The PDK used here is IHP SG13G2 with a modified .lib file: the timing, capacitance and power values were changed, while the .lef, .gds and wire RC files are unchanged. All results below are for the modified .lib, and differ from what the original PDK gives.

==> src/rtl/video_pkg.sv <==
// Shared definitions for the raster timing generator: phase encoding, default
// 800x600@60 timing and pixel width.
package video_pkg;

   localparam int unsigned PixelW = 24;

   localparam int unsigned DefHActive = 800;
   localparam int unsigned DefHFp     = 40;
   localparam int unsigned DefHSync   = 128;
   localparam int unsigned DefHBp     = 88;
   localparam int unsigned DefVActive = 600;
   localparam int unsigned DefVFp     = 1;
   localparam int unsigned DefVSync   = 4;
   localparam int unsigned DefVBp     = 23;

   typedef enum logic [1:0] {
      PhaseActive = 2'd0,
      PhaseFront  = 2'd1,
      PhaseSync   = 2'd2,
      PhaseBack   = 2'd3
   } phase_e;

endpackage

==> src/rtl/video_axis_counter.sv <==
// One raster axis: position counter plus ACTIVE/FRONT/SYNC/BACK phase FSM.
// Both step only when Advance is high; wrap flags the cycle the count returns to 0.
module video_axis_counter
   import video_pkg::*;
#(
   parameter int unsigned ACTIVE = DefHActive,
   parameter int unsigned FP     = DefHFp,
   parameter int unsigned SYNC   = DefHSync,
   parameter int unsigned BP     = DefHBp,
   localparam int unsigned Total = ACTIVE + FP + SYNC + BP,
   localparam int unsigned CntW  = $clog2(Total)
) (
   input  logic            Clock,
   input  logic            Reset,
   input  logic            Advance,
   output logic [CntW-1:0] count,
   output phase_e          phase,
   output logic            wrap
);

   localparam logic [CntW-1:0] EndActive = CntW'(ACTIVE - 1);
   localparam logic [CntW-1:0] EndFront  = CntW'(ACTIVE + FP - 1);
   localparam logic [CntW-1:0] EndSync   = CntW'(ACTIVE + FP + SYNC - 1);
   localparam logic [CntW-1:0] EndTotal  = CntW'(Total - 1);

   logic [CntW-1:0] count_q, count_d;
   phase_e          phase_q, phase_d;

   always_ff @(posedge Clock) begin
      if (Reset) begin
         count_q <= '0;
         phase_q <= PhaseActive;
      end else begin
         count_q <= count_d;
         phase_q <= phase_d;
      end
   end

   always_comb begin
      count_d = count_q;
      phase_d = phase_q;
      wrap    = 1'b0;
      if (Advance) begin
         if (count_q == EndTotal) begin
            count_d = '0;
            wrap    = 1'b1;
         end else begin
            count_d = count_q + 1'b1;
         end
         // Phase moves on the last count of its region, so it tracks count_d.
         unique case (phase_q)
            PhaseActive: if (count_q == EndActive) phase_d = PhaseFront;
            PhaseFront:  if (count_q == EndFront)  phase_d = PhaseSync;
            PhaseSync:   if (count_q == EndSync)   phase_d = PhaseBack;
            PhaseBack:   if (count_q == EndTotal)  phase_d = PhaseActive;
            default:     phase_d = PhaseActive;
         endcase
      end
   end

   assign count = count_q;
   assign phase = phase_q;

endmodule

==> src/rtl/video_timing_ctrl.sv <==
// Raster timing generator: pulls one pixel per active clock and registers pixel,
// syncs, DataEnable and FrameStart together. VIDEO_TIMING_BORDER_EN forces a white border.
module video_timing_ctrl
   import video_pkg::*;
#(
   parameter int unsigned H_ACTIVE  = DefHActive,
   parameter int unsigned H_FP      = DefHFp,
   parameter int unsigned H_SYNC    = DefHSync,
   parameter int unsigned H_BP      = DefHBp,
   parameter int unsigned V_ACTIVE  = DefVActive,
   parameter int unsigned V_FP      = DefVFp,
   parameter int unsigned V_SYNC    = DefVSync,
   parameter int unsigned V_BP      = DefVBp,
   parameter logic        HSYNC_POL = 1'b1,
   parameter logic        VSYNC_POL = 1'b1
) (
   input  logic              Clock,
   input  logic              Reset,
   input  logic [PixelW-1:0] Video,
   output logic              VideoReady,
   output logic [7:0]        Red,
   output logic [7:0]        Green,
   output logic [7:0]        Blue,
   output logic              HSync,
   output logic              VSync,
   output logic              DataEnable,
   output logic              FrameStart
);

   localparam int unsigned HCntW = $clog2(H_ACTIVE + H_FP + H_SYNC + H_BP);
   localparam int unsigned VCntW = $clog2(V_ACTIVE + V_FP + V_SYNC + V_BP);

   logic [HCntW-1:0]  h_count;
   logic [VCntW-1:0]  v_count;
   phase_e            h_phase, v_phase;
   logic              h_wrap;
   logic              v_wrap_unused;
   logic [PixelW-1:0] pixel_d;

   logic [PixelW-1:0] pix_q;
   logic              de_q, hs_q, vs_q, fs_q;

   video_axis_counter #(
      .ACTIVE (H_ACTIVE),
      .FP     (H_FP),
      .SYNC   (H_SYNC),
      .BP     (H_BP)
   ) u_h_axis (
      .Clock   (Clock),
      .Reset   (Reset),
      .Advance (1'b1),
      .count   (h_count),
      .phase   (h_phase),
      .wrap    (h_wrap)
   );

   video_axis_counter #(
      .ACTIVE (V_ACTIVE),
      .FP     (V_FP),
      .SYNC   (V_SYNC),
      .BP     (V_BP)
   ) u_v_axis (
      .Clock   (Clock),
      .Reset   (Reset),
      .Advance (h_wrap),
      .count   (v_count),
      .phase   (v_phase),
      .wrap    (v_wrap_unused)
   );

   assign VideoReady = (h_phase == PhaseActive) && (v_phase == PhaseActive);

`ifdef VIDEO_TIMING_BORDER_EN
   // Border pixels are still consumed upstream so the source stays aligned.
   logic border;
   always_comb begin
      border  = (h_count == '0) || (h_count == HCntW'(H_ACTIVE - 1)) ||
                (v_count == '0) || (v_count == VCntW'(V_ACTIVE - 1));
      pixel_d = border ? {PixelW{1'b1}} : Video;
   end
`else
   assign pixel_d = Video;
`endif

   always_ff @(posedge Clock) begin
      if (Reset) begin
         pix_q <= '0;
         de_q  <= 1'b0;
         hs_q  <= ~HSYNC_POL;
         vs_q  <= ~VSYNC_POL;
         fs_q  <= 1'b0;
      end else begin
         pix_q <= VideoReady ? pixel_d : '0;
         de_q  <= VideoReady;
         hs_q  <= (h_phase == PhaseSync) ? HSYNC_POL : ~HSYNC_POL;
         vs_q  <= (v_phase == PhaseSync) ? VSYNC_POL : ~VSYNC_POL;
         fs_q  <= (h_count == '0) && (v_count == '0);
      end
   end

   assign Red        = pix_q[23:16];
   assign Green      = pix_q[15:8];
   assign Blue       = pix_q[7:0];
   assign HSync      = hs_q;
   assign VSync      = vs_q;
   assign DataEnable = de_q;
   assign FrameStart = fs_q;

endmodule

==> config.mk <==
export PLATFORM = ihp-sg13g2
export DESIGN_NAME = video_timing_ctrl
export DESIGN_NICKNAME = d
export VERILOG_FILES = /design/src/rtl/video_pkg.sv /design/src/rtl/video_axis_counter.sv /design/src/rtl/video_timing_ctrl.sv
export SDC_FILE = /design/constraint.sdc
export NUM_CORES = 1
export LEC_CHECK = 0
export BUFFER_PORTS_ARGS = -buffer_cell sg13g2_buf_2
export CAP_MARGIN = 15
export CORE_MARGIN = 25
export CORE_UTILIZATION = 40
export DETAILED_ROUTE_END_ITERATION = 6
export LIB_FILES = /design/modified/sg13g2_stdcell_typ_1p20V_25C.lib
export PLACE_DENSITY = 0.63
export RECOVER_POWER = 50
export SLEW_MARGIN = 30
export SYNTH_ARGS = -nofsm -noshare
export SYNTH_HDL_FRONTEND = slang
export SYNTH_SLANG_ARGS = --single-unit
==> constraint.sdc <==
create_clock -name Clock -period 2.4 [get_ports Clock]
set_clock_uncertainty 0.05 [all_clocks]
set_input_delay 0.12 -clock Clock [delete_from_list [all_inputs] [get_ports Clock]]
set_output_delay 0.12 -clock Clock [all_outputs]
set_load 0.02 [all_outputs]
==> ihp-sg13g2_excerpts/config.mk <==
# From ihp-sg13g2/config.mk (excerpt)
# The design's config.mk overrides what is set with ?=.
export DONT_USE_CELLS += \
sg13g2_lgcp_1 \
sg13g2_sighold \
sg13g2_slgcp_1 \
sg13g2_dfrbp_2
export MIN_ROUTING_LAYER    ?= Metal2
export MAX_ROUTING_LAYER    ?= Metal5
==> ihp-sg13g2_excerpts/tech.lef <==
# From ihp-sg13g2/lef/sg13g2_tech.lef (excerpt)
LAYER Metal2
  TYPE ROUTING ;
  DIRECTION VERTICAL ;
  PITCH 0.48 ;
  WIDTH 0.20 ;
END Metal2
LAYER Metal3
  TYPE ROUTING ;
  DIRECTION HORIZONTAL ;
  PITCH 0.42 ;
  WIDTH 0.20 ;
END Metal3
LAYER Metal4
  TYPE ROUTING ;
  DIRECTION VERTICAL ;
  PITCH 0.48 ;
  WIDTH 0.20 ;
END Metal4
LAYER Metal5
  TYPE ROUTING ;
  DIRECTION HORIZONTAL ;
  PITCH 0.42 ;
  WIDTH 0.20 ;
END Metal5
# From ihp-sg13g2/lef/sg13g2_stdcell.lef (excerpt)
SITE CoreSite
  CLASS CORE ;
  SIZE 0.48 BY 3.78 ;
END CoreSite
==> ihp-sg13g2_excerpts/setRC.tcl <==
# From ihp-sg13g2/setRC.tcl (excerpt)
# Resistance in kohm and capacitance in pF, per um of wire. Final timing uses extracted values instead.
set_layer_rc -layer Metal2 -resistance 2.53519E-03 -capacitance 1.69121E-04
set_layer_rc -layer Metal3 -resistance 1.54329E-03 -capacitance 1.82832E-04
set_layer_rc -layer Metal4 -resistance 6.31424E-04 -capacitance 1.66454E-04
set_layer_rc -layer Metal5 -resistance 6.84051E-04 -capacitance 8.57431E-05
set_wire_rc -signal -resistance 2.07259E-03 -capacitance 1.73072E-04
set_wire_rc -clock -resistance 2.48603E-03 -capacitance 1.44812E-04
==> ihp-sg13g2_excerpts/modified/cells.lib <==
/* modified .lib (not the original values) */
/* An excerpt, not the whole library; the values are the modified ones that the flow read. Cells:
   for some kinds of gate, the type with the most instances after synthesis of the first run. Some
   cells of the worst setup path after synthesis of the first run are included. Delay tables are
   given for some arcs of that path, cut to the rows and columns near its slews and loads. Further
   tables are examples, with their first few index points only. Everything else is left out. */
/* /design/modified/sg13g2_stdcell_typ_1p20V_25C.lib (modified) */
library (sg13g2_stdcell_typ_1p20V_25C) {
  delay_model : table_lookup;
  capacitive_load_unit (1,pf);
  leakage_power_unit : "1pW";
  time_unit : "1ns";
  voltage_unit : "1V";
  input_threshold_pct_fall : 50;
  input_threshold_pct_rise : 50;
  nom_voltage : 1.2;
  output_threshold_pct_fall : 50;
  output_threshold_pct_rise : 50;
  slew_lower_threshold_pct_fall : 20;
  slew_lower_threshold_pct_rise : 20;
  slew_upper_threshold_pct_fall : 80;
  slew_upper_threshold_pct_rise : 80;
  power_lut_template (POWER_7x7ds1) {
    variable_1 : input_transition_time;
    variable_2 : total_output_net_capacitance;
  }
  lu_table_template (TIMING_DELAY_7x7ds1) {
    variable_1 : input_net_transition;
    variable_2 : total_output_net_capacitance;
  }
  power_lut_template (passive_POWER_7x1ds1) {
    variable_1 : input_transition_time;
  }
  cell (sg13g2_a21o_1) {
    area : 12.7008;
    cell_leakage_power : 239.027;
    pin (X) {
      direction : "output";
      function : "((A1*A2)+B1)";
      max_capacitance : 0.3;
      timing () {
        related_pin : "A1";
        timing_sense : positive_unate;
        timing_type : combinational;
        cell_rise (TIMING_DELAY_7x7ds1) {
          index_1 ("0.0186, 0.0966, 0.174");
          index_2 ("0.001, 0.0234");
          values ( \
            "0.0694611, 0.130256", \
            "0.100313, 0.161215", \
            "0.122178, 0.184045" \
          );
        }
      }
    }
    pin (A1) {
      direction : "input";
      capacitance : 0.00298934;
    }
    pin (A2) {
      direction : "input";
      capacitance : 0.00308807;
    }
    pin (B1) {
      direction : "input";
      capacitance : 0.00289479;
    }
  }
  cell (sg13g2_and2_1) {
    area : 9.072;
    cell_leakage_power : 177.517;
    pin (X) {
      direction : "output";
      function : "(A*B)";
      max_capacitance : 0.3;
      timing () {
        related_pin : "B";
        timing_sense : positive_unate;
        timing_type : combinational;
        cell_rise (TIMING_DELAY_7x7ds1) {
          index_1 ("0.0186, 0.0966");
          index_2 ("0.001, 0.0234");
          values ( \
            "0.0722817, 0.142501", \
            "0.103818, 0.174842" \
          );
        }
      }
      internal_power () {
        related_pin : "B";
        rise_power (POWER_7x7ds1) {
          index_1 ("0.0186, 0.0966, 0.174");
          index_2 ("0.001, 0.0234");
          values ( \
            "0.009615, 0.0101102", \
            "0.00931165, 0.00975496", \
            "0.00925639, 0.00962593" \
          );
        }
      }
    }
    pin (A) {
      direction : "input";
      capacitance : 0.00264426;
    }
    pin (B) {
      direction : "input";
      capacitance : 0.00263756;
    }
  }
  cell (sg13g2_buf_1) {
    area : 7.2576;
    pin (X) {
      direction : "output";
      function : "A";
      max_capacitance : 0.3;
      timing () {
        related_pin : "A";
        timing_sense : positive_unate;
        timing_type : combinational;
        cell_fall (TIMING_DELAY_7x7ds1) {
          index_1 ("0.0186, 0.0966, 0.174");
          index_2 ("0.001, 0.0234, 0.039");
          values ( \
            "0.0495364, 0.101418, 0.134208", \
            "0.0803524, 0.133608, 0.16646", \
            "0.0990957, 0.153656, 0.186611" \
          );
        }
      }
    }
    pin (A) {
      direction : "input";
      capacitance : 0.00196915;
    }
  }
  cell (sg13g2_buf_2) {
    area : 9.072;
    cell_leakage_power : 274.133;
    pin (X) {
      direction : "output";
      function : "A";
      max_capacitance : 0.6;
      timing () {
        related_pin : "A";
        timing_sense : positive_unate;
        timing_type : combinational;
        cell_rise (TIMING_DELAY_7x7ds1) {
          index_1 ("0.0186, 0.0966");
          index_2 ("0.001, 0.0468");
          values ( \
            "0.0527042, 0.11863", \
            "0.0878979, 0.15484" \
          );
        }
      }
    }
    pin (A) {
      direction : "input";
      capacitance : 0.00227876;
    }
  }
  cell (sg13g2_dfrbpq_1) {
    area : 48.9888;
    cell_leakage_power : 724.933;
    pin (Q) {
      direction : "output";
      function : "IQ";
      max_capacitance : 0.3;
      timing () {
        related_pin : "CLK";
        timing_sense : non_unate;
        timing_type : rising_edge;
        cell_fall (TIMING_DELAY_7x7ds1) {
          index_1 ("0.0186, 0.0966");
          index_2 ("0.001, 0.0234, 0.039");
          values ( \
            "0.112628, 0.152656, 0.177924", \
            "0.140083, 0.180203, 0.20557" \
          );
        }
      }
    }
    pin (CLK) {
      direction : "input";
      capacitance : 0.00240962;
      internal_power () {
        rise_power (passive_POWER_7x1ds1) {
          index_1 ("0.0186, 0.0966");
          values ( \
            "0.0115991, 0.0111935" \
          );
        }
      }
    }
    pin (D) {
      direction : "input";
      capacitance : 0.00123507;
    }
    pin (RESET_B) {
      direction : "input";
      capacitance : 0.00442539;
    }
    ff (IQ,IQN) {
      clear : "RESET_B'";
      clocked_on : "CLK";
      next_state : "D";
    }
  }
  cell (sg13g2_inv_1) {
    area : 5.4432;
    cell_leakage_power : 93.2447;
    pin (Y) {
      direction : "output";
      function : "!(A)";
      max_capacitance : 0.3;
      timing () {
        related_pin : "A";
        timing_sense : negative_unate;
        timing_type : combinational;
        cell_rise (TIMING_DELAY_7x7ds1) {
          index_1 ("0.0186, 0.0966, 0.174");
          index_2 ("0.001, 0.0234");
          values ( \
            "0.0166574, 0.0687665", \
            "0.0322651, 0.103177", \
            "0.040062, 0.130434" \
          );
        }
      }
    }
    pin (A) {
      direction : "input";
      capacitance : 0.0030395;
    }
  }
  cell (sg13g2_nand2_1) {
    area : 7.2576;
    cell_leakage_power : 70.6837;
    pin (Y) {
      direction : "output";
      function : "!(A*B)";
      max_capacitance : 0.3;
      timing () {
        related_pin : "A";
        timing_sense : negative_unate;
        timing_type : combinational;
        cell_rise (TIMING_DELAY_7x7ds1) {
          index_1 ("0.0186, 0.0966, 0.174");
          index_2 ("0.001, 0.0234");
          values ( \
            "0.0243083, 0.0929405", \
            "0.046765, 0.138579", \
            "0.0579719, 0.17474" \
          );
        }
      }
    }
    pin (A) {
      direction : "input";
      capacitance : 0.00251076;
    }
    pin (B) {
      direction : "input";
      capacitance : 0.00259096;
    }
  }
  cell (sg13g2_nor2_1) {
    area : 7.2576;
    cell_leakage_power : 86.2404;
    pin (Y) {
      direction : "output";
      function : "!(A+B)";
      max_capacitance : 0.3;
      internal_power () {
        related_pin : "B";
        rise_power (POWER_7x7ds1) {
          index_1 ("0.0186, 0.0966");
          index_2 ("0.001, 0.0234");
          values ( \
            "0.00334937, 0.00397583", \
            "0.00322429, 0.00359603" \
          );
        }
      }
    }
    pin (A) {
      direction : "input";
      capacitance : 0.00258458;
    }
    pin (B) {
      direction : "input";
      capacitance : 0.0024812;
    }
  }
  cell (sg13g2_nor2b_1) {
    area : 9.072;
    pin (Y) {
      direction : "output";
      function : "!(A+!B_N)";
      max_capacitance : 0.3;
      timing () {
        related_pin : "B_N";
        timing_sense : positive_unate;
        timing_type : combinational;
        cell_rise (TIMING_DELAY_7x7ds1) {
          index_1 ("0.174, 0.3294");
          index_2 ("0.001, 0.0234");
          values ( \
            "0.0914321, 0.186283", \
            "0.113515, 0.208939" \
          );
        }
      }
    }
    pin (A) {
      direction : "input";
      capacitance : 0.00248496;
    }
    pin (B_N) {
      direction : "input";
      capacitance : 0.00192604;
    }
  }
  cell (sg13g2_nor4_1) {
    area : 10.8864;
    pin (Y) {
      direction : "output";
      function : "!(A+B+C+D)";
      max_capacitance : 0.3;
      timing () {
        related_pin : "A";
        timing_sense : negative_unate;
        timing_type : combinational;
        cell_rise (TIMING_DELAY_7x7ds1) {
          index_1 ("0.0186, 0.0966, 0.174");
          index_2 ("0.001, 0.0234");
          values ( \
            "0.0834264, 0.275473", \
            "0.101636, 0.294245", \
            "0.113769, 0.308147" \
          );
        }
      }
    }
    pin (A) {
      direction : "input";
      capacitance : 0.00253874;
    }
    pin (B) {
      direction : "input";
      capacitance : 0.00255255;
    }
    pin (C) {
      direction : "input";
      capacitance : 0.00252648;
    }
    pin (D) {
      direction : "input";
      capacitance : 0.0024077;
    }
  }
  cell (sg13g2_o21ai_1) {
    area : 9.072;
    cell_leakage_power : 211.489;
    pin (Y) {
      direction : "output";
      function : "!((A1+A2)*B1)";
      max_capacitance : 0.3;
      timing () {
        related_pin : "A1";
        timing_sense : negative_unate;
        timing_type : combinational;
        cell_rise (TIMING_DELAY_7x7ds1) {
          index_1 ("0.0186, 0.0966");
          index_2 ("0.001, 0.0234, 0.039");
          values ( \
            "0.0661731, 0.221391, 0.327674", \
            "0.0943948, 0.253472, 0.360035" \
          );
        }
      }
    }
    pin (A1) {
      direction : "input";
      capacitance : 0.00249495;
    }
    pin (A2) {
      direction : "input";
      capacitance : 0.00247204;
    }
    pin (B1) {
      direction : "input";
      capacitance : 0.00237513;
    }
  }
  cell (sg13g2_or4_1) {
    area : 14.5152;
    cell_leakage_power : 110.457;
    pin (X) {
      direction : "output";
      function : "(A+B+C+D)";
      max_capacitance : 0.3;
      timing () {
        related_pin : "A";
        timing_sense : positive_unate;
        timing_type : combinational;
        cell_rise (TIMING_DELAY_7x7ds1) {
          index_1 ("0.0186, 0.0966");
          index_2 ("0.001, 0.0234, 0.039");
          values ( \
            "0.0857885, 0.174233, 0.230348", \
            "0.1405, 0.22875, 0.284884" \
          );
        }
      }
    }
    pin (A) {
      direction : "input";
      capacitance : 0.00217379;
    }
    pin (B) {
      direction : "input";
      capacitance : 0.00209761;
    }
    pin (C) {
      direction : "input";
      capacitance : 0.00207009;
    }
    pin (D) {
      direction : "input";
      capacitance : 0.00200112;
    }
  }
  cell (sg13g2_tiehi) {
    area : 7.2576;
    cell_leakage_power : 57.4854;
    pin (L_HI) {
      direction : "output";
      function : "1";
    }
  }
  cell (sg13g2_xnor2_1) {
    area : 14.5152;
    cell_leakage_power : 214.244;
    pin (Y) {
      direction : "output";
      function : "!(A^B)";
      max_capacitance : 0.3;
      timing () {
        related_pin : "A";
        timing_sense : non_unate;
        timing_type : combinational;
        cell_rise (TIMING_DELAY_7x7ds1) {
          index_1 ("0.0186, 0.0966, 0.174");
          index_2 ("0.001, 0.0234, 0.039");
          values ( \
            "0.0429729, 0.147268, 0.218314", \
            "0.0647309, 0.172681, 0.244014", \
            "0.0782473, 0.19463, 0.26658" \
          );
        }
      }
    }
    pin (A) {
      direction : "input";
      capacitance : 0.00612775;
    }
    pin (B) {
      direction : "input";
      capacitance : 0.00554626;
    }
  }
}
# results with the modified .lib
# Use of the excerpt's cells after synthesis of the first run
# synth_cell_usage
cell_type	n	area_um2
dfrbpq_1	53	2596.4
and2_1	28	254.0
nor2_1	28	203.2
xnor2_1	13	188.7
nand2_1	9	65.3
nor4_1	8	87.1
inv_1	7	38.1
a21o_1	4	50.8
buf_2	4	36.3
nor2b_1	3	27.2
o21ai_1	3	27.2
buf_1	3	21.8
or4_1	2	29.0
tiehi	1	7.3
other types (16)	47	549.7
total	213	4182.2

# Worst setup path after synthesis of the first run, arc by arc
# No wires, ideal clock.
# synth_path_start
path_kind	reg2reg
launch_clk_at_ns	0.0000
# synth_arcs
cell_type	arc	edges	input_transition_ns	fanout	load_cap_pF	cell_delay_ns
dfrbpq_1	CLK to Q	rise to fall	0.0000	1	0.0019	0.1078
buf_1	A to X	fall to fall	0.0126	8	0.0220	0.0958
nor4_1	A to Y	fall to rise	0.0712	2	0.0220	0.2757
nor2b_1	B_N to Y	rise to rise	0.3014	1	0.0023	0.1151
buf_2	A to X	rise to rise	0.0355	7	0.0181	0.0850
buf_2	A to X	rise to rise	0.0458	10	0.0269	0.1025
and2_1	B to X	rise to rise	0.0621	1	0.0012	0.0906
# synth_capture
t_arrival_ns	0.8724
required_time_ns	2.2653
slack_ns	1.3929

# results with the modified .lib
==> metrics, run 1 <==
grt total ovfl 0; synth warn 1; count leader, synth dfrbpq_1; outcome complete, no violations; area of the multi-input gates 1440 um2; Hold Slack 0.172 ns; CP max stage cell nand4_1; WP data arrival 1.41 ns; Worst-path clk slew 0.05 ns; Crit Path Max Fanout 7; Reg area 2600 um2; HP Start u_v_axis.phase[0]; Req. time, crit path 2.48 ns; leakage power 0.324 uW; share of cells above drive strength 1 0.113; DRC Markers 0; CTS buffer count 9; fin crit period 1.33 ns; setup bufs post-CTS 0; pins over their fanout limit 0; post-synthesis cell type count 30; Post-Syn Instances 213; WL Metal2 4020 um; synth top area cells dfrbpq_1 (62%), and2_1 (6.1%), nor2_1 (4.9%), xnor2_1 (4.5%), xor2_1 (2.4%); routed vias 1,726; Final nets 379; Tapcells 0; Resized Gates After CTS 0; H-Tree Level Count 3; post-layout util 0.552; Yosys top cell by area dfrbpq_1; area grow syn2layout 31.9%; design area 5520 um2; post-synth top area share 0.621; Avg Synthesized Cell Area 19.6 um2; GRT Total Usage 0.0447; Power Total 1810 uW; fmax 750 MHz; initial antenna violation count 0; mapped cell area 4180 um2; Crit. End Element register; CTS root buffer buf_4; FILL cells 578; max_slew headroom 0.857; Crit path buffers/inverters 1; Routed Antenna Nets 0; clock sink count 53; Total Routed Length 7200 um; Wirelength per Cell 20.3 um; CTS tree built; starting density of the core 0.418; row count 26; Core ar. 10,000 um2; PwrDens 328 nW/um2; Crit Path Class register to register; Max Cap Violations 0; hold buffers post-CTS 25; HP Class register to register; Die Y 152 um; drt pass-1 iters 4; Reg2Reg Launch Point u_h_axis.count[0]; vias in the first global route 1,818; setup_tns 0 ns; diode count 0; # port buffers 54; die area 23,200 um2; clk buf depth 2; Via density 4.88; critical-path cell list and4_1, nand4_1, nand2b_1, buf_1, nor2_1; CP top delay family simple AND/OR/NAND/NOR gates; Yosys reg bits 53; Clk Latency, worst-skew pair 0.21 ns; CP Launch Type register; top cells by instance count after synthesis dfrbpq_1 (53), and2_1 (28), nor2_1 (28), xnor2_1 (13), nor3_1 (10); Final period util 0.556; DP HPWL 5390 um; RSZ-0062 raised after global routing no; global-route wire length before repair 11,600 um; IO Pins 55; Chip Width 152 um; Synth Flop Type dfrbpq_1; final setup vio count 0; post-synthesis sequential area ratio 0.621; worst vdd ir 2.49 mV; Slew @ Worst Pin 0.359 ns; cell area after placement 5000 um2; CP peak stage delay 0.35 ns; CP startpoint u_h_axis.count[0]; Metal3 wire len 3050 um; Metal4 routed wirelength 129 um; GPL Wtd Cong 0.503; Slew Limit Fails 0; pin count of the biggest net entering global routing 9; Starting DRT DRC Count 94; Hold Vio Cnt, Final 0
-- cell families after synthesis --
kind of cell,synth area share
other cells,0.00174
buf+inv,0.0321
simple gates,0.247
compound gates,0.0291
flops,0.621
xor+xnor,0.0694
-- worst reg2reg max path, stage by stage, from the launching register on --
cell	delay, ns
dfrbpq_1	0.18
and4_1	0.24
nand4_1	0.35
nand2b_1	0.23
buf_1	0.15
nor2_1	0.04
-- power breakdown --
group          switching, uW  total, uW  internal [uW]
sequential              5.84       1280           1280
clock                    167        407            240
combinational           45.8        120           73.7
total                    218       1810           1590
-- registers in the layout (all words and copies together) (netlist names) --
signal / flops
pix_q: 24
u_h_axis.count: 11
u_v_axis.count: 10
u_h_axis.phase: 2
u_v_axis.phase: 2
DataEnable: 1
FrameStart: 1
HSync: 1
VSync: 1
-- per-stage QoR --
stage          worst slack [ns]  std cells
5_1_grt                   0.951        354
3_5_place_dp               1.08        317
4_1_cts                    1.07        354
6_report                   1.07        354
2_1_floorplan              1.39        265
3_3_place_gp               1.20        317
-- metal layers --
metal / track usage / part of all wire / vias to the layer above
Metal2: 0.117 / 0.56 / 720
Metal3: 0.0680 / 0.42 / 24
Metal1: - / - / 982
Metal4: 0 / 0.018 / 0
Metal5: 0 / 0 / -
-- worst paths after layout --
check | to | slack, ns | cells after the start
hold reg to reg | VSync | 0.17 | 1
setup reg to reg | u_h_axis.count[7] | 1.07 | 5
hold / removal | VSync | 0.17 | 1
setup / recovery | u_h_axis.count[7] | 1.07 | 5
-- cell type report --
cell class	instances	share of cell area
clock buffers	12	0.0286
inverters	7	0.00691
multi-input cells	143	0.262
flip-flops and latches	53	0.471
tie cells	53	0.0697
repair buffers	86	0.162
-- placed cells by master (no fill, tap or decap), types with 9 or more instances in the layout --
master         Yosys  final
dfrbpq_1          53     53
tiehi              1     53
buf_1              3     37
nor2_1            28     28
and2_1            28     28
buf_2              4     27
dlygate4sd3_1      0     25
xnor2_1           13     13
nor3_1            10     10
nand2_1            9      9
buf_4              1      9
Power figures use the tool's default switching activity.
==> run 2, diff against run 1 <==
--- a/config.mk
+++ b/config.mk
@@ -5,13 +5,14 @@
 export SDC_FILE = /design/constraint.sdc
 export NUM_CORES = 1
 export LEC_CHECK = 0
+export ABC_AREA = 1
 export BUFFER_PORTS_ARGS = -buffer_cell sg13g2_buf_2
 export CAP_MARGIN = 15
 export CORE_MARGIN = 25
 export CORE_UTILIZATION = 40
 export DETAILED_ROUTE_END_ITERATION = 6
 export LIB_FILES = /design/modified/sg13g2_stdcell_typ_1p20V_25C.lib
-export PLACE_DENSITY = 0.63
+export PLACE_DENSITY = 0.65
 export RECOVER_POWER = 50
 export SLEW_MARGIN = 30
 export SYNTH_ARGS = -nofsm -noshare
==> constraint.sdc (replaced) <==
create_clock -name Clock -period 1.2 [get_ports Clock]
set_clock_uncertainty 0.05 [all_clocks]
set_input_delay 0.06 -clock Clock [delete_from_list [all_inputs] [get_ports Clock]]
set_output_delay 0.06 -clock Clock [all_outputs]
set_load 0.02 [all_outputs]
# results with the modified .lib
==> metrics, run 2 <==
max reg flops 24; GPL Wtd Cong 0.531; Core ar. 10,500 um2; Routed Antenna Nets 0; CTS tree built; CTS buffer count 9; post-synthesis sequential area ratio 0.603; Die Y 154 um; Crit. End Element register; Post-Syn Instances 260; clk buf depth 2; Most flops, register pix_q; starting density of the core 0.409; Crit Path Class register to register; Final nets 430; H-Tree Level Count 3; setup_tns 0 ns; DRC Markers 0; most common cell after layout, fill and taps aside nor2_1; synth warn 1; count leader, synth nor2_1; leakage power 0.349 uW; Max Cap Violations 0; # port buffers 54; HP Class register to register; mapped cell area 4300 um2; clock sink count 53; Final period util 0.838; routed vias 1,894; top cells by instance count after synthesis nor2_1 (58), dfrbpq_1 (53), nor2b_1 (36), inv_1 (32), nor3_1 (28); synth top area cells dfrbpq_1 (60%), nor2_1 (9.8%), nor2b_1 (7.6%), nor3_1 (5.9%), inv_1 (4.0%); HP Start u_h_axis.count[0]; Slew @ Worst Pin 0.212 ns; GRT Total Usage 0.0483; grt total ovfl 0; die area 23,600 um2; Hold Vio Cnt, Final 0; setup bufs post-CTS 0; Avg Synthesized Cell Area 16.6 um2; post-synth top area share 0.603; Chip Width 154 um; CP Launch Type register; Final WS setup 0.194 ns; share of cells above drive strength 1 0.128; worst vdd ir 9.34 mV; CP startpoint u_h_axis.count[0]; IO Pins 55; most frequent cells in the layout nor2_1 (58), dfrbpq_1 (53), tiehi (53), nor2b_1 (36), buf_1 (36); drt pass-1 iters 4; pin count of the biggest net entering global routing 9; Req. time, crit path 1.28 ns; Reg2Reg Launch Point u_h_axis.count[0]; Resized Gates After CTS 0; outcome complete, no violations; Via density 4.68; RSZ-0062 raised after global routing no; initial antenna violation count 0; row count 27; Clk Latency, worst-skew pair 0.21 ns; Post-Place Worst Slack 0.203 ns; area grow syn2layout 32.4%; Yosys reg bits 53; fin cells 405; fin crit period 1.01 ns; DP HPWL 5810 um; WP data arrival 1.08 ns; global-route wire length before repair 12,600 um; fmax 994 MHz; pins over their fanout limit 0; Worst-path clk slew 0.04 ns; CTS root buffer buf_4; final setup vio count 0; Yosys top cell by area dfrbpq_1; vias in the first global route 1,967; Total Routed Length 7870 um; hold buffers post-CTS 25; Tapcells 0; Hold Slack 0.146 ns; Wirelength per Cell 19.4 um; dpl cells 368; Synth Flop Type dfrbpq_1; Slew Limit Fails 0; max_slew headroom 0.915; PwrDens 756 nW/um2; Crit Path Max Fanout 8; Starting DRT DRC Count 106; post-synthesis cell type count 20; diode count 0; Power Total 4310 uW
-- run 2: cells by family (layout without fill, tap and decap cells) --
kind of cell / count (synthesis) / in the layout / synth area share
xor+xnor: 2 / 2 / 0.00675
flops: 53 / 53 / 0.603
buf+inv: 38 / 131 / 0.0514
compound gates: 5 / 5 / 0.0114
other cells: 1 / 53 / 0.00169
simple gates: 161 / 161 / 0.325
-- run 2: routing by layer --
metal | routed length, um | track usage
Metal4 | 23 | 0
Metal3 | 3740 | 0.0810
Metal5 | 0 | 0
Metal2 | 4100 | 0.116
-- run 2: layout make-up --
cell class	instances	area [um2]
multi-input combinational	168	1480
clock buffer	12	158
fill	598	4840
inverter	34	192
sequential	53	2600
timing repair buffer	85	887
tie	53	385
-- run 2: metrics by stage --
step | cell area, um2 | utilization
detailed placement | 5190 | 0.492
floorplan | 4680 | -
CTS | 5750 | 0.546
global placement | 5190 | 0.492
finish | 5700 | 0.541
global route | 5700 | 0.541
-- run 2: final timing paths --
| path | depth (start not counted) | endpoint | slack [ns] |
|---|---|---|---|
| worst max register to register | 8 | u_h_axis.count[9] | 0.19 |
| worst max-delay path | 8 | u_h_axis.count[9] | 0.19 |
| worst min-delay path | 1 | u_h_axis.count[0] | 0.15 |
| worst min register to register | 1 | u_h_axis.count[0] | 0.15 |
-- run 2: worst max-delay path: stages (launching register included) --
cell      delay (ns)
dfrbpq_1        0.15
nand2_2         0.08
nor3_2          0.07
nand2_2         0.10
nor3_2          0.19
nor2_1          0.06
inv_2           0.03
buf_1           0.14
nor3_1          0.05
-- run 2: power by group --
group          total (uW)  internal, uW  switching, uW
clock                 815           479            336
combinational         651           324            327
sequential           2840          2800           38.4
==> run 3, diff against run 2 <==
--- a/config.mk
+++ b/config.mk
@@ -12,7 +12,7 @@
 export CORE_UTILIZATION = 40
 export DETAILED_ROUTE_END_ITERATION = 6
 export LIB_FILES = /design/modified/sg13g2_stdcell_typ_1p20V_25C.lib
-export PLACE_DENSITY = 0.65
+export PLACE_DENSITY = 0.63
 export RECOVER_POWER = 50
 export SLEW_MARGIN = 30
 export SYNTH_ARGS = -nofsm -noshare
==> constraint.sdc (replaced) <==
create_clock -name Clock -period 1 [get_ports Clock]
set_clock_uncertainty 0.05 [all_clocks]
set_input_delay 0.05 -clock Clock [delete_from_list [all_inputs] [get_ports Clock]]
set_output_delay 0.05 -clock Clock [all_outputs]
set_load 0.02 [all_outputs]
# results with the modified .lib
==> metrics, run 3 (synthesis gave the netlist of run 2 again) <==
outcome complete, no violations; Hold Slack 0.147 ns; GPL Wtd Cong 0.522; WL Metal2 3820 um; Wirelength per Cell 18.8 um; area grow syn2layout 34.8%; critical-path cell list nand2_2, nor3_2, nand2_2, buf_1, nor3_1, nand2_2, nor2b_2, xnor2_1, nor2_1; worst vdd ir 6.92 mV; WP data arrival 1.02 ns; CP dominant cell by count nand2_2; row count 27; DRC Markers 0; CTS buffer count 9; Crit Path Class register to register; Slew Limit Fails 0; share of cells above drive strength 1 0.140; Final period util 0.939; Clk Latency, worst-skew pair 0.21 ns; Total Routed Length 7800 um; # port buffers 54; design area 5800 um2; Final nets 440; CP peak stage delay 0.14 ns; leakage power 0.345 uW; routed vias 1,972; most common cell after layout, fill and taps aside nor2_1; Hold Vio Cnt, Final 0; clock sink count 53; HP Class register to register; cell area after placement 5210 um2; Slew @ Worst Pin 0.120 ns; clk buf depth 2; most frequent cells in the layout nor2_1 (57), dfrbpq_1 (53), tiehi (53), buf_1 (44), nor2b_1 (35); diode count 0; Post-Place Worst Slack 0.0220 ns; CP max stage cell dfrbpq_1; Via density 4.75; Final WS setup 0.0613 ns; starting density of the core 0.409; Metal3 wire len 3850 um; max reg flops 24; Most flops, register pix_q; Crit. End Element register; Starting DRT DRC Count 78; CTS root buffer buf_4; Max Cap Violations 0; die area 23,600 um2; CP startpoint u_h_axis.count[1]; max_slew headroom 0.952; RSZ-0062 raised after global routing yes; H-Tree Level Count 3; DP HPWL 5840 um; Tapcells 0; Reg2Reg Launch Point u_h_axis.count[1]; HP Start u_h_axis.count[0]; Die Y 154 um; Metal4 routed wirelength 127 um; CTS tree built; Worst-path clk slew 0.04 ns; Core ar. 10,500 um2; drt pass-1 iters 4; Routed Antenna Nets 0; dpl cells 371; GRT Total Usage 0.0469; CP Launch Type register; Chip Width 154 um; pin count of the biggest net entering global routing 9; grt total ovfl 0; IO Pins 55; fin crit period 0.939 ns; final setup vio count 0; global-route wire length before repair 12,300 um; pins over their fanout limit 0; fmax 1070 MHz; PwrDens 891 nW/um2; Req. time, crit path 1.08 ns; Crit Path Max Fanout 5; vias in the first global route 2,018; initial antenna violation count 0; fin cells 415
## run 3: cell types whose count changed in the layout (fill, tap and decap cells not counted)
cell     before  now
nand2_1      16   14
buf_2        27   28
nor2b_2       1    2
nand2_2       5    7
nor2_1       58   57
buf_1        36   44
nor2_2        1    2
buf_8         0    1
nor2b_1      36   35
## run 3: metrics by stage
stage	util	power (uW)	TNS [ns]
detailed placement	0.494	4240	0
global route	0.551	5390	-0.0519
finish	0.551	5170	0
global placement	0.494	4230	0
floorplan	-	3850	0
CTS	0.548	5310	0
## run 3: layer usage
| metal | vias up | track usage | share of wire |
|---|---|---|---|
| Metal5 | - | 0 | 0 |
| Metal2 | 831 | 0.109 | 0.49 |
| Metal1 | 1110 | - | - |
| Metal3 | 31 | 0.0818 | 0.49 |
| Metal4 | 0 | 0 | 0.016 |
## run 3: worst paths after layout
path / to / slack, ns / cells past startpoint
worst max-delay path: u_h_axis.count[10] / 0.06 / 9
worst min-delay path: u_h_axis.count[0] / 0.15 / 1
worst max register to register: u_h_axis.count[10] / 0.06 / 9
worst min register to register: u_h_axis.count[0] / 0.15 / 1
## run 3: worst max-delay path, delay by kind of cell, from the launching register on
kind / cells / cell delay, ns
xor+xnor: 1 / 0.07
buf+inv: 1 / 0.08
flops: 1 / 0.14
simple gates: 7 / 0.52
## run 3: cell type report
class	instances	area, um2
repair buffers	95	978
clock buffers	12	158
flip-flops and latches	53	2600
multi-input cells	168	1490
tie cells	53	385
fillers	583	4730
inverters	34	192
## run 3: timing repair
action                     CTS  global route
setup endpoints to repair    0            18
hold endpoints to repair    28             0
hold buffers                25             0
gates resized for setup      0             6
setup buffers                0             7
## run 3: where the power goes
group	switching [uW]	internal, uW	total, uW
logic	387	393	781
registers	42.1	3360	3410
clock network	409	575	984
total	838	4330	5170
